==> src/rtl/dac_spi_pkg.sv <==
// dac_spi_pkg
// Shared definitions for the DAC SPI loopback receiver: frame geometry,
// receiver FSM states and the AD5662 power-down codes carried in PD1/PD0.
package dac_spi_pkg;

   localparam int FRAME_BITS = 24;   // falling SCLK edges per write frame
   localparam int DATA_BITS  = 16;   // DAC code width, frame bits [15:0]
   localparam int PD_LSB     = 16;   // PD0 position, PD1 is PD_LSB+1

   typedef enum logic [1:0] {
      IDLE    = 2'd0,   // waiting for SYNC to fall
      SHIFT   = 2'd1,   // collecting data bits
      DONE    = 2'd2,   // frame complete, waiting for SYNC to rise
      LOCKOUT = 2'd3    // discarding a frame already in flight
   } rx_state_t;

   typedef enum logic [1:0] {
      PD_NORMAL   = 2'b00,
      PD_1K       = 2'b01,
      PD_100K     = 2'b10,
      PD_TRISTATE = 2'b11
   } pd_mode_t;

endpackage

==> src/rtl/spi_input_sync.sv <==
// spi_input_sync
// Multi-bit synchronizer for asynchronous SPI pins. Every bit goes through the
// same number of stages so related pins stay mutually aligned. A registered
// previous-value stage provides edge detection; level, rise and fall are all
// registered and refer to the same sample, so they can be used together.
//
// Ports:
//   dataclk  - destination clock
//   reset    - synchronous active-high reset (flops load RESET_VAL)
//   async_in - raw asynchronous inputs
//   level    - synchronized level of each bit
//   rise     - one-cycle pulse, bit went 0 -> 1 (aligned with level)
//   fall     - one-cycle pulse, bit went 1 -> 0 (aligned with level)
module spi_input_sync #(
   parameter int               WIDTH     = 3,
   parameter int               STAGES    = 2,
   parameter logic [WIDTH-1:0] RESET_VAL = '0
) (
   input  logic             dataclk,
   input  logic             reset,
   input  logic [WIDTH-1:0] async_in,
   output logic [WIDTH-1:0] level,
   output logic [WIDTH-1:0] rise,
   output logic [WIDTH-1:0] fall
);

   // stage_reg[0] takes the raw pins; stage_reg[STAGES-1] is the settled value.
   logic [STAGES-1:0][WIDTH-1:0] stage_reg;
   logic [WIDTH-1:0]             prev_reg;
   logic [WIDTH-1:0]             rise_reg;
   logic [WIDTH-1:0]             fall_reg;
   logic [WIDTH-1:0]             sync_bits;
   logic [WIDTH-1:0]             rise_next;
   logic [WIDTH-1:0]             fall_next;

   assign sync_bits = stage_reg[STAGES-1];

   genvar gi;
   generate
      for (gi = 0; gi < WIDTH; gi++) begin : g_edge
         assign rise_next[gi] =  sync_bits[gi] & ~prev_reg[gi];
         assign fall_next[gi] = ~sync_bits[gi] &  prev_reg[gi];
      end
   endgenerate

   always_ff @(posedge dataclk) begin
      if (reset) begin
         stage_reg <= {STAGES{RESET_VAL}};
         prev_reg  <= RESET_VAL;
         rise_reg  <= '0;
         fall_reg  <= '0;
      end else begin
         stage_reg <= {stage_reg[STAGES-2:0], async_in};
         prev_reg  <= sync_bits;
         rise_reg  <= rise_next;
         fall_reg  <= fall_next;
      end
   end

   assign level = prev_reg;
   assign rise  = rise_reg;
   assign fall  = fall_reg;

endmodule

==> src/rtl/dac_spi_frame_receiver.sv <==
// dac_spi_frame_receiver
// Responder end of the DAC output SPI link, used as an on-chip loopback
// monitor. Decodes AD5662-style 24-bit write frames (SYNC/SCLK/DIN, data
// sampled on SCLK falling edges, MSB first) into the 16-bit DAC code and the
// two power-down bits.
//
// Ports:
//   dataclk        - system clock (only clock)
//   reset          - synchronous active-high reset
//   enable         - receiver enable; low holds the FSM idle, no strobes
//   spi_sync_in    - DAC_SYNC, active-low frame select (asynchronous)
//   spi_sclk_in    - DAC_SCLK (asynchronous)
//   spi_din_in     - DAC_DIN (asynchronous)
//   word_out       - frame bits [15:0] of last complete frame (offset binary)
//   word_twos_comp - word_out with the MSB inverted
//   pd_out         - frame bits [17:16] of last complete frame
//   word_valid     - one-cycle pulse when word_out/pd_out update
//   abort_err      - one-cycle pulse, SYNC rose before the last data bit
//   overrun_err    - one-cycle pulse per SCLK fall after the frame completed
//   frame_count    - number of valid frames, wraps
//   busy           - high while a frame is in progress (SHIFT or DONE)
module dac_spi_frame_receiver #(
   parameter int FRAME_BITS  = dac_spi_pkg::FRAME_BITS,
   parameter int SYNC_STAGES = 2
) (
   input  logic        dataclk,
   input  logic        reset,
   input  logic        enable,
   input  logic        spi_sync_in,
   input  logic        spi_sclk_in,
   input  logic        spi_din_in,
   output logic [15:0] word_out,
   output logic [15:0] word_twos_comp,
   output logic [1:0]  pd_out,
   output logic        word_valid,
   output logic        abort_err,
   output logic        overrun_err,
   output logic [15:0] frame_count,
   output logic        busy
);

   import dac_spi_pkg::*;

   localparam int                CNT_W    = $clog2(FRAME_BITS + 1);
   localparam logic [CNT_W-1:0]  LAST_BIT = CNT_W'(FRAME_BITS);

   // After reset the synchronizer holds its idle values for a few cycles
   // before the real pin level arrives. LOCKOUT must not trust a "SYNC high"
   // reading until that pipeline has been refilled from the pins.
   localparam int                SETTLE      = SYNC_STAGES + 2;
   localparam int                SETTLE_W    = $clog2(SETTLE + 1);
   localparam logic [SETTLE_W-1:0] SETTLE_LOAD = SETTLE_W'(SETTLE);

   // Synchronized pins, bit order {sync, sclk, din}
   logic [2:0] pin_level;
   logic [2:0] pin_rise;
   logic [2:0] pin_fall;

   spi_input_sync #(
      .WIDTH     (3),
      .STAGES    (SYNC_STAGES),
      .RESET_VAL (3'b110)
   ) u_input_sync (
      .dataclk  (dataclk),
      .reset    (reset),
      .async_in ({spi_sync_in, spi_sclk_in, spi_din_in}),
      .level    (pin_level),
      .rise     (pin_rise),
      .fall     (pin_fall)
   );

   logic sync_level;
   logic sync_rise;
   logic sync_fall;
   logic sclk_fall;
   logic din_level;

   assign sync_level = pin_level[2];
   assign sync_rise  = pin_rise[2];
   assign sync_fall  = pin_fall[2];
   assign sclk_fall  = pin_fall[1];
   assign din_level  = pin_level[0];

   rx_state_t             state_reg, state_next;
   logic [CNT_W-1:0]      bit_cnt_reg, bit_cnt_next;
   logic [CNT_W-1:0]      bit_cnt_inc;
   logic [FRAME_BITS-1:0] shift_reg, shift_next;
   logic [SETTLE_W-1:0]   settle_reg, settle_next;
   logic [15:0]           word_reg, word_next;
   logic [15:0]           twos_reg, twos_next;
   logic [1:0]            pd_reg, pd_next;
   logic [15:0]           frame_count_reg, frame_count_next;
   logic                  valid_reg, valid_next;
   logic                  abort_reg, abort_next;
   logic                  overrun_reg, overrun_next;
   logic                  busy_reg, busy_next;

   assign bit_cnt_inc = bit_cnt_reg + CNT_W'(1);

   always_comb begin
      state_next       = state_reg;
      bit_cnt_next     = bit_cnt_reg;
      shift_next       = shift_reg;
      settle_next      = (settle_reg == '0) ? '0 : settle_reg - SETTLE_W'(1);
      word_next        = word_reg;
      twos_next        = twos_reg;
      pd_next          = pd_reg;
      frame_count_next = frame_count_reg;
      valid_next       = 1'b0;
      abort_next       = 1'b0;
      overrun_next     = 1'b0;

      if (!enable) begin
         // A frame already under way when the receiver is disabled must not
         // be picked up half-way once it is re-enabled.
         state_next = sync_level ? IDLE : LOCKOUT;
      end else begin
         unique case (state_reg)
            IDLE: begin
               if (sync_fall) begin
                  state_next   = SHIFT;
                  bit_cnt_next = '0;
                  shift_next   = '0;
               end
            end

            SHIFT: begin
               // A clock edge arriving together with SYNC rising is taken
               // first, so a frame completed on that edge is still valid.
               if (sclk_fall) begin
                  shift_next   = {shift_reg[FRAME_BITS-2:0], din_level};
                  bit_cnt_next = bit_cnt_inc;
               end
               if (sclk_fall && bit_cnt_inc == LAST_BIT) begin
                  word_next        = shift_next[DATA_BITS-1:0];
                  twos_next        = {~shift_next[DATA_BITS-1], shift_next[DATA_BITS-2:0]};
                  pd_next          = shift_next[PD_LSB+1:PD_LSB];
                  valid_next       = 1'b1;
                  frame_count_next = frame_count_reg + 16'd1;
                  state_next       = sync_rise ? IDLE : DONE;
               end else if (sync_rise) begin
                  abort_next = 1'b1;
                  state_next = IDLE;
               end
            end

            DONE: begin
               overrun_next = sclk_fall;
               if (sync_rise) begin
                  state_next = IDLE;
               end
            end

            LOCKOUT: begin
               if (settle_reg == '0 && sync_level) begin
                  state_next = IDLE;
               end
            end

            default: state_next = IDLE;
         endcase
      end

      busy_next = (state_next == SHIFT) || (state_next == DONE);
   end

   always_ff @(posedge dataclk) begin
      if (reset) begin
         // Always resolve through LOCKOUT: it drops to IDLE as soon as the
         // refilled synchronizer shows SYNC high, and otherwise discards the
         // frame that was in flight across the reset.
         state_reg       <= LOCKOUT;
         settle_reg      <= SETTLE_LOAD;
         bit_cnt_reg     <= '0;
         shift_reg       <= '0;
         word_reg        <= 16'h8000;
         twos_reg        <= 16'h0000;
         pd_reg          <= 2'b00;
         frame_count_reg <= 16'h0000;
         valid_reg       <= 1'b0;
         abort_reg       <= 1'b0;
         overrun_reg     <= 1'b0;
         busy_reg        <= 1'b0;
      end else begin
         state_reg       <= state_next;
         settle_reg      <= settle_next;
         bit_cnt_reg     <= bit_cnt_next;
         shift_reg       <= shift_next;
         word_reg        <= word_next;
         twos_reg        <= twos_next;
         pd_reg          <= pd_next;
         frame_count_reg <= frame_count_next;
         valid_reg       <= valid_next;
         abort_reg       <= abort_next;
         overrun_reg     <= overrun_next;
         busy_reg        <= busy_next;
      end
   end

   // Rising SCLK, DIN edges, the SCLK level and the oldest shift bit carry no
   // information for this decoder.
   logic unused_pins;
   assign unused_pins = ^{pin_rise[1:0], pin_fall[0], pin_level[1], shift_reg[FRAME_BITS-1]};

   assign word_out       = word_reg;
   assign word_twos_comp = twos_reg;
   assign pd_out         = pd_reg;
   assign word_valid     = valid_reg;
   assign abort_err      = abort_reg;
   assign overrun_err    = overrun_reg;
   assign frame_count    = frame_count_reg;
   assign busy           = busy_reg;

endmodule

==> config.mk <==
export PLATFORM = asap7
export DESIGN_NAME = dac_spi_frame_receiver
export DESIGN_NICKNAME = d
export VERILOG_FILES = /design/src/rtl/dac_spi_pkg.sv /design/src/rtl/spi_input_sync.sv /design/src/rtl/dac_spi_frame_receiver.sv
export SDC_FILE = /design/constraint.sdc
export NUM_CORES = 1
export LEC_CHECK = 0
export CAP_MARGIN = 20
export CORE_UTILIZATION = 60
export CORNER = BC
export CTS_BUF_LIST = BUFx8_ASAP7_75t_R
export DETAILED_ROUTE_END_ITERATION = 10
export DONT_BUFFER_PORTS = 1
export PLACE_DENSITY_LB_ADDON = 0.3
export SLEW_MARGIN = 20
export SYNTH_ARGS = -nofsm -noshare
export SYNTH_HDL_FRONTEND = slang
export SYNTH_HIERARCHICAL = 1
export SYNTH_MINIMUM_KEEP_SIZE = 0
export SYNTH_SLANG_ARGS = --single-unit
==> constraint.sdc <==
# times in ps, capacitances in fF
create_clock -name dataclk -period 460 [get_ports dataclk]
set_input_delay 115 -clock dataclk [delete_from_list [all_inputs] [get_ports dataclk]]
set_output_delay 115 -clock dataclk [all_outputs]
set_load 5 [all_outputs]
Word level (Yosys, flattened, before mapping)

Index checks and enable logic that the tools add are counted.

Bits in registers: 97
Input bits: 6
Output and inout bits: 54
Logic and storage cells: 77

$add $sub $neg: 3
Equality and inequality tests: 8
Mux-type cells: 19
Bitwise gates (word level): 16
Reduce and logical (&&, ||, !) cells: 13

Operators with widths:

| cell                                                  | count |
|---|---|
| 2-to-1 mux 19 bit                                     | 4 |
| one-hot mux 19 bit (2 select lines)                   | 1 |
| adder 16 x 1 -> 16 bit, second input constant         | 1 |
| 2-to-1 mux 2 bit                                      | 7 |
| 2-to-1 mux 5 bit                                      | 2 |
| NOT 1 bit                                             | 10 |
| one-hot mux 5 bit (2 select lines)                    | 1 |
| one-hot mux 2 bit (4 select lines)                    | 1 |
| bitwise AND 1 bit                                     | 6 |
| equality test 2 bit, second input constant            | 3 |
| AND reduction 3 bit                                   | 2 |
| OR reduction 3 bit                                    | 2 |
| adder 5 x 1 -> 5 bit, second input constant           | 1 |
| equality test 5 bit, second input constant            | 1 |
| equality test 2 x 1 -> 1 bit, second input constant   | 2 |
| inequality test 2 x 1 -> 1 bit, second input constant | 2 |
| AND reduction 4 bit                                   | 1 |
| OR reduction 4 bit                                    | 1 |
| zero test 3 bit                                       | 1 |
| 2-to-1 mux 3 bit                                      | 1 |
| subtractor 3 x 1 -> 3 bit, second input constant      | 1 |
| logical AND 1 bit                                     | 2 |
| zero test 2 bit                                       | 1 |
| 2-to-1 mux 1 bit                                      | 2 |
| other kinds (3)                                       | 3 |

Logic depth before layout (Yosys ltp)

Depth after elaboration: 8
Mapped depth: 9
Mapped depth without buffers: 6

Hierarchy

The synthesis kept the hierarchy.

By module, submodules not included:

| module                 | instances | cells each | area each (um^2) | sequential area each (um^2) |
|---|---|---|---|---|
| dac_spi_frame_receiver | 1         | 333        | 44.848           | 19.537 |
| spi_input_sync         | 1         | 42         | 6.474            | 4.374 |

Worst setup path after synthesis

No wires, ideal clock.

Kind: input port to flip-flop
From: input port enable
To: register frame_count_reg[14] (netlist: frame_count[14])
Library setup time: 15.1 ps
Arrival: 259.2 ps
Data required time: 444.9 ps
Path slack: 185.7 ps
Cell stages on the path: 7
Path buffers: 2
Cell sequence: NAND2x1 > OR2x2 > BUFx2 > OR4x2 > BUFx6f > OR4x1 > AOI21x1

Word-level cells in the longest chain between the ends: 1

Ends and longest elaborated chain:

| element                       | RTL line                      | RTL |
|---|---|---|
| from (decl)                   | dac_spi_frame_receiver.sv:28  | `input logic enable,` |
| AND reduction 3 bit (no line) | n/a                           |  |
| to (signal assigned)          | dac_spi_frame_receiver.sv:192 | `frame_count_reg <= frame_count_next;` |
| to (decl)                     | dac_spi_frame_receiver.sv:92  | `logic [15:0] frame_count_reg, frame_count_next;` |

No other way between the ends.
A chain may end at the register's enable or synchronous reset.

==> impl_metrics.tcl <==
set metrics [dict create \
    hold-path-endpoint "u_input_sync/sync_bits[1]$_SDFF_PP1_" \
    fillers 416 \
    max_slew.worst_pin.slew_ps 162 \
    dieHeight_um 11.1 \
    p_leak_nw 30.3 \
    vias_per_cell 7.02 \
    ant_nets 0 \
    end_kind "flop" \
    dr_wl_m3_um 325 \
    start_util_pct 61.8 \
    hold_viol 0 \
    worst_slack_ps 176 \
    coreArea_um2 80.8 \
    final_nets 347 \
    slowest_stage "OAI21x1" \
    hold_path.class "reg -> reg" \
    cts_buffers 9 \
    cp_top_family "compound AO/OA/AOI/OAI gates" \
    cts.clk_slew.worst_paths_ps 14 \
    post_cts_resize_count 0 \
    cp.required_ps 486 \
    min_period_over_period_pct 61.8 \
    clockRootBuffer "BUFx8" \
    irDropWorstVdd_v 0.00247 \
    r2r-start "u_input_sync/fall[1]$_SDFF_PP0_" \
    hp-start "u_input_sync/stage_reg[1]$_SDFF_PP1_" \
    cts_tree "built" \
    wl_per_cell_um 1.72 \
    clk_latency_ps 41 \
    cts_hold_buf 0 \
    multi_input_comb_area_um2 21.6 \
    fin_crit_ps 284 \
    pre_cts_ws_ps 158 \
    io_pins 60 \
    clk_path_buf_depth 2 \
    timing.fmax_ghz 3.52 \
    whs_path_depth 1 \
    r2r_slack_ps 187 \
    path_buf_inv 1 \
    hold_ws_ps 31.6 \
    grt_pass1_vias 2564 \
    fin_tns_setup_ps 0 \
    outcome "finished clean" \
    crit_type "in -> reg" \
    grt_pass1_wl_mm 1.16 \
    drc 0 \
    synth_nets 371 \
    via_count 2892 \
    cts_sinks 79 \
    wl_m4_um 57 \
    power_density_mw_per_mm2 9550 \
    cp-start-kind "primary input" \
    rsz0062_at_grt "false" \
    path_cells "INVx1 > OAI21x1 > OAI22x1" \
    grt_use_total_pct 7.13 \
    crit_path_max_fanout 31 \
    setup_viol 0 \
    globalplace.congestion 0.523 \
    finClkSkew_ps 2.75 \
    rows 33 \
    postCtsSetupRepairBufs 0 \
    die_w_um 11.1 \
    crit_path_max_incr_delay_ps 83 \
    htreeDepth 3 \
    synth_area_um2 50.0 \
    avgSynthCellArea_um2 0.137 \
    postSynthCellCount 365 \
    largest_register_ffs 18 \
    grt_start_max_net_pins 32 \
    numPortBuffers 0 \
    yosysWarnings 33 \
    routed.top_layer "M5" \
    r2r-end "frame_count[6]$_SDFFE_PP0P_" \
    firstDrtPassIters 3 \
    max_slew_margin_pct 49.4 \
    reg2reg_depth 6 \
    maxCapViolCount 0 \
    drv_slew 0 \
    dp_hpwl_um 477 \
    grt_overflow_total 0 \
    wl_m2_um 298 \
    register_area_um2 23.0 \
    antenna_cells 0 \
    arrival_ps 310 \
    routed_wl_um 707 \
    die_area_um2 124 \
    area_delta_synth_final_pct 3.44 \
    drive_above_1_share_pct 27.2 \
    drt_iter0_drc 94 \
]
==> cell type report <==
cell class                      instances  area share, %
Tap cell                               66           3.72
Inverter                               57           4.96
Clock buffer                            9           3.05
Clock inverter                          7           1.72
Sequential cell                        79           44.6
Timing Repair Buffer                    1          0.169
Multi-Input combinational cell        193           41.8
==> per-layer routing <==
layer	vias to the layer above	GRT usage, %
M5	0	2.48
M4	47	3.27
M7	-	0
M2	1557	16.2
M1	1161	-
M3	127	13.1
M6	0	0
==> layout by cell type, fill, tap and decap left out, types with 2 or more instances in the layout <==
cell,n
OR2x4,2
OR4x2,2
XOR2x2,2
AND3x1,13
AOI21x1,4
INVx1,56
AND2x2,9
OR3x1,10
NOR2x1,5
AO21x1,7
OR2x2,26
OR3x4,2
DFFHQNx1,79
AND3x2,4
OR4x1,9
OAI22x1,17
BUFx8,9
INVx5,3
AOI211x1,17
OA21x2,5
NAND2x1,16
OR5x1,3
OAI21x1,11
OA211x2,18
XNOR2x2,4
INVx6,2
==> metrics by stage <==
| step | power, mW | cell area, um^2 | std cells | utilization (%) |
|---|---|---|---|---|
| detailed placement | 0.295 | 49.2 | 396 | 60.9 |
| global placement | 0.295 | 49.2 | 396 | 60.9 |
| CTS | 0.496 | 51.7 | 412 | 64.0 |
| floorplan | 0.296 | 50.0 | 365 | - |
| finish | 0.494 | 51.7 | 412 | 64.0 |
| global route | 0.504 | 51.7 | 412 | 64.0 |
==> worst max-delay path by stage <==
stage	start	endpoint	slack (ps)	cells after the start
6_report	reset	shift_reg[12]$_SDFFE_PP0P_	176	3
4_1_cts	u_input_sync/fall[1]$_SDFF_PP0_	frame_count[6]$_SDFFE_PP0P_	187	6
3_3_place_gp	reset	shift_reg[8]$_SDFFE_PP0P_	161	3
2_1_floorplan	enable	frame_count[14]$_SDFFE_PP0P_	186	7
5_1_grt	reset	shift_reg[12]$_SDFFE_PP0P_	172	3
3_5_place_dp	reset	shift_reg[8]$_SDFFE_PP0P_	158	3
==> power by group <==
| group | switching, mW | internal (mW) | leakage (nW) |
|---|---|---|---|
| registers | 0.00369 | 0.263 | 12.7 |
| logic | 0.0116 | 0.00831 | 15.6 |
| clock network | 0.107 | 0.0998 | 1.90 |
| total | 0.123 | 0.371 | 30.3 |
Power figures use the tool's default switching activity.
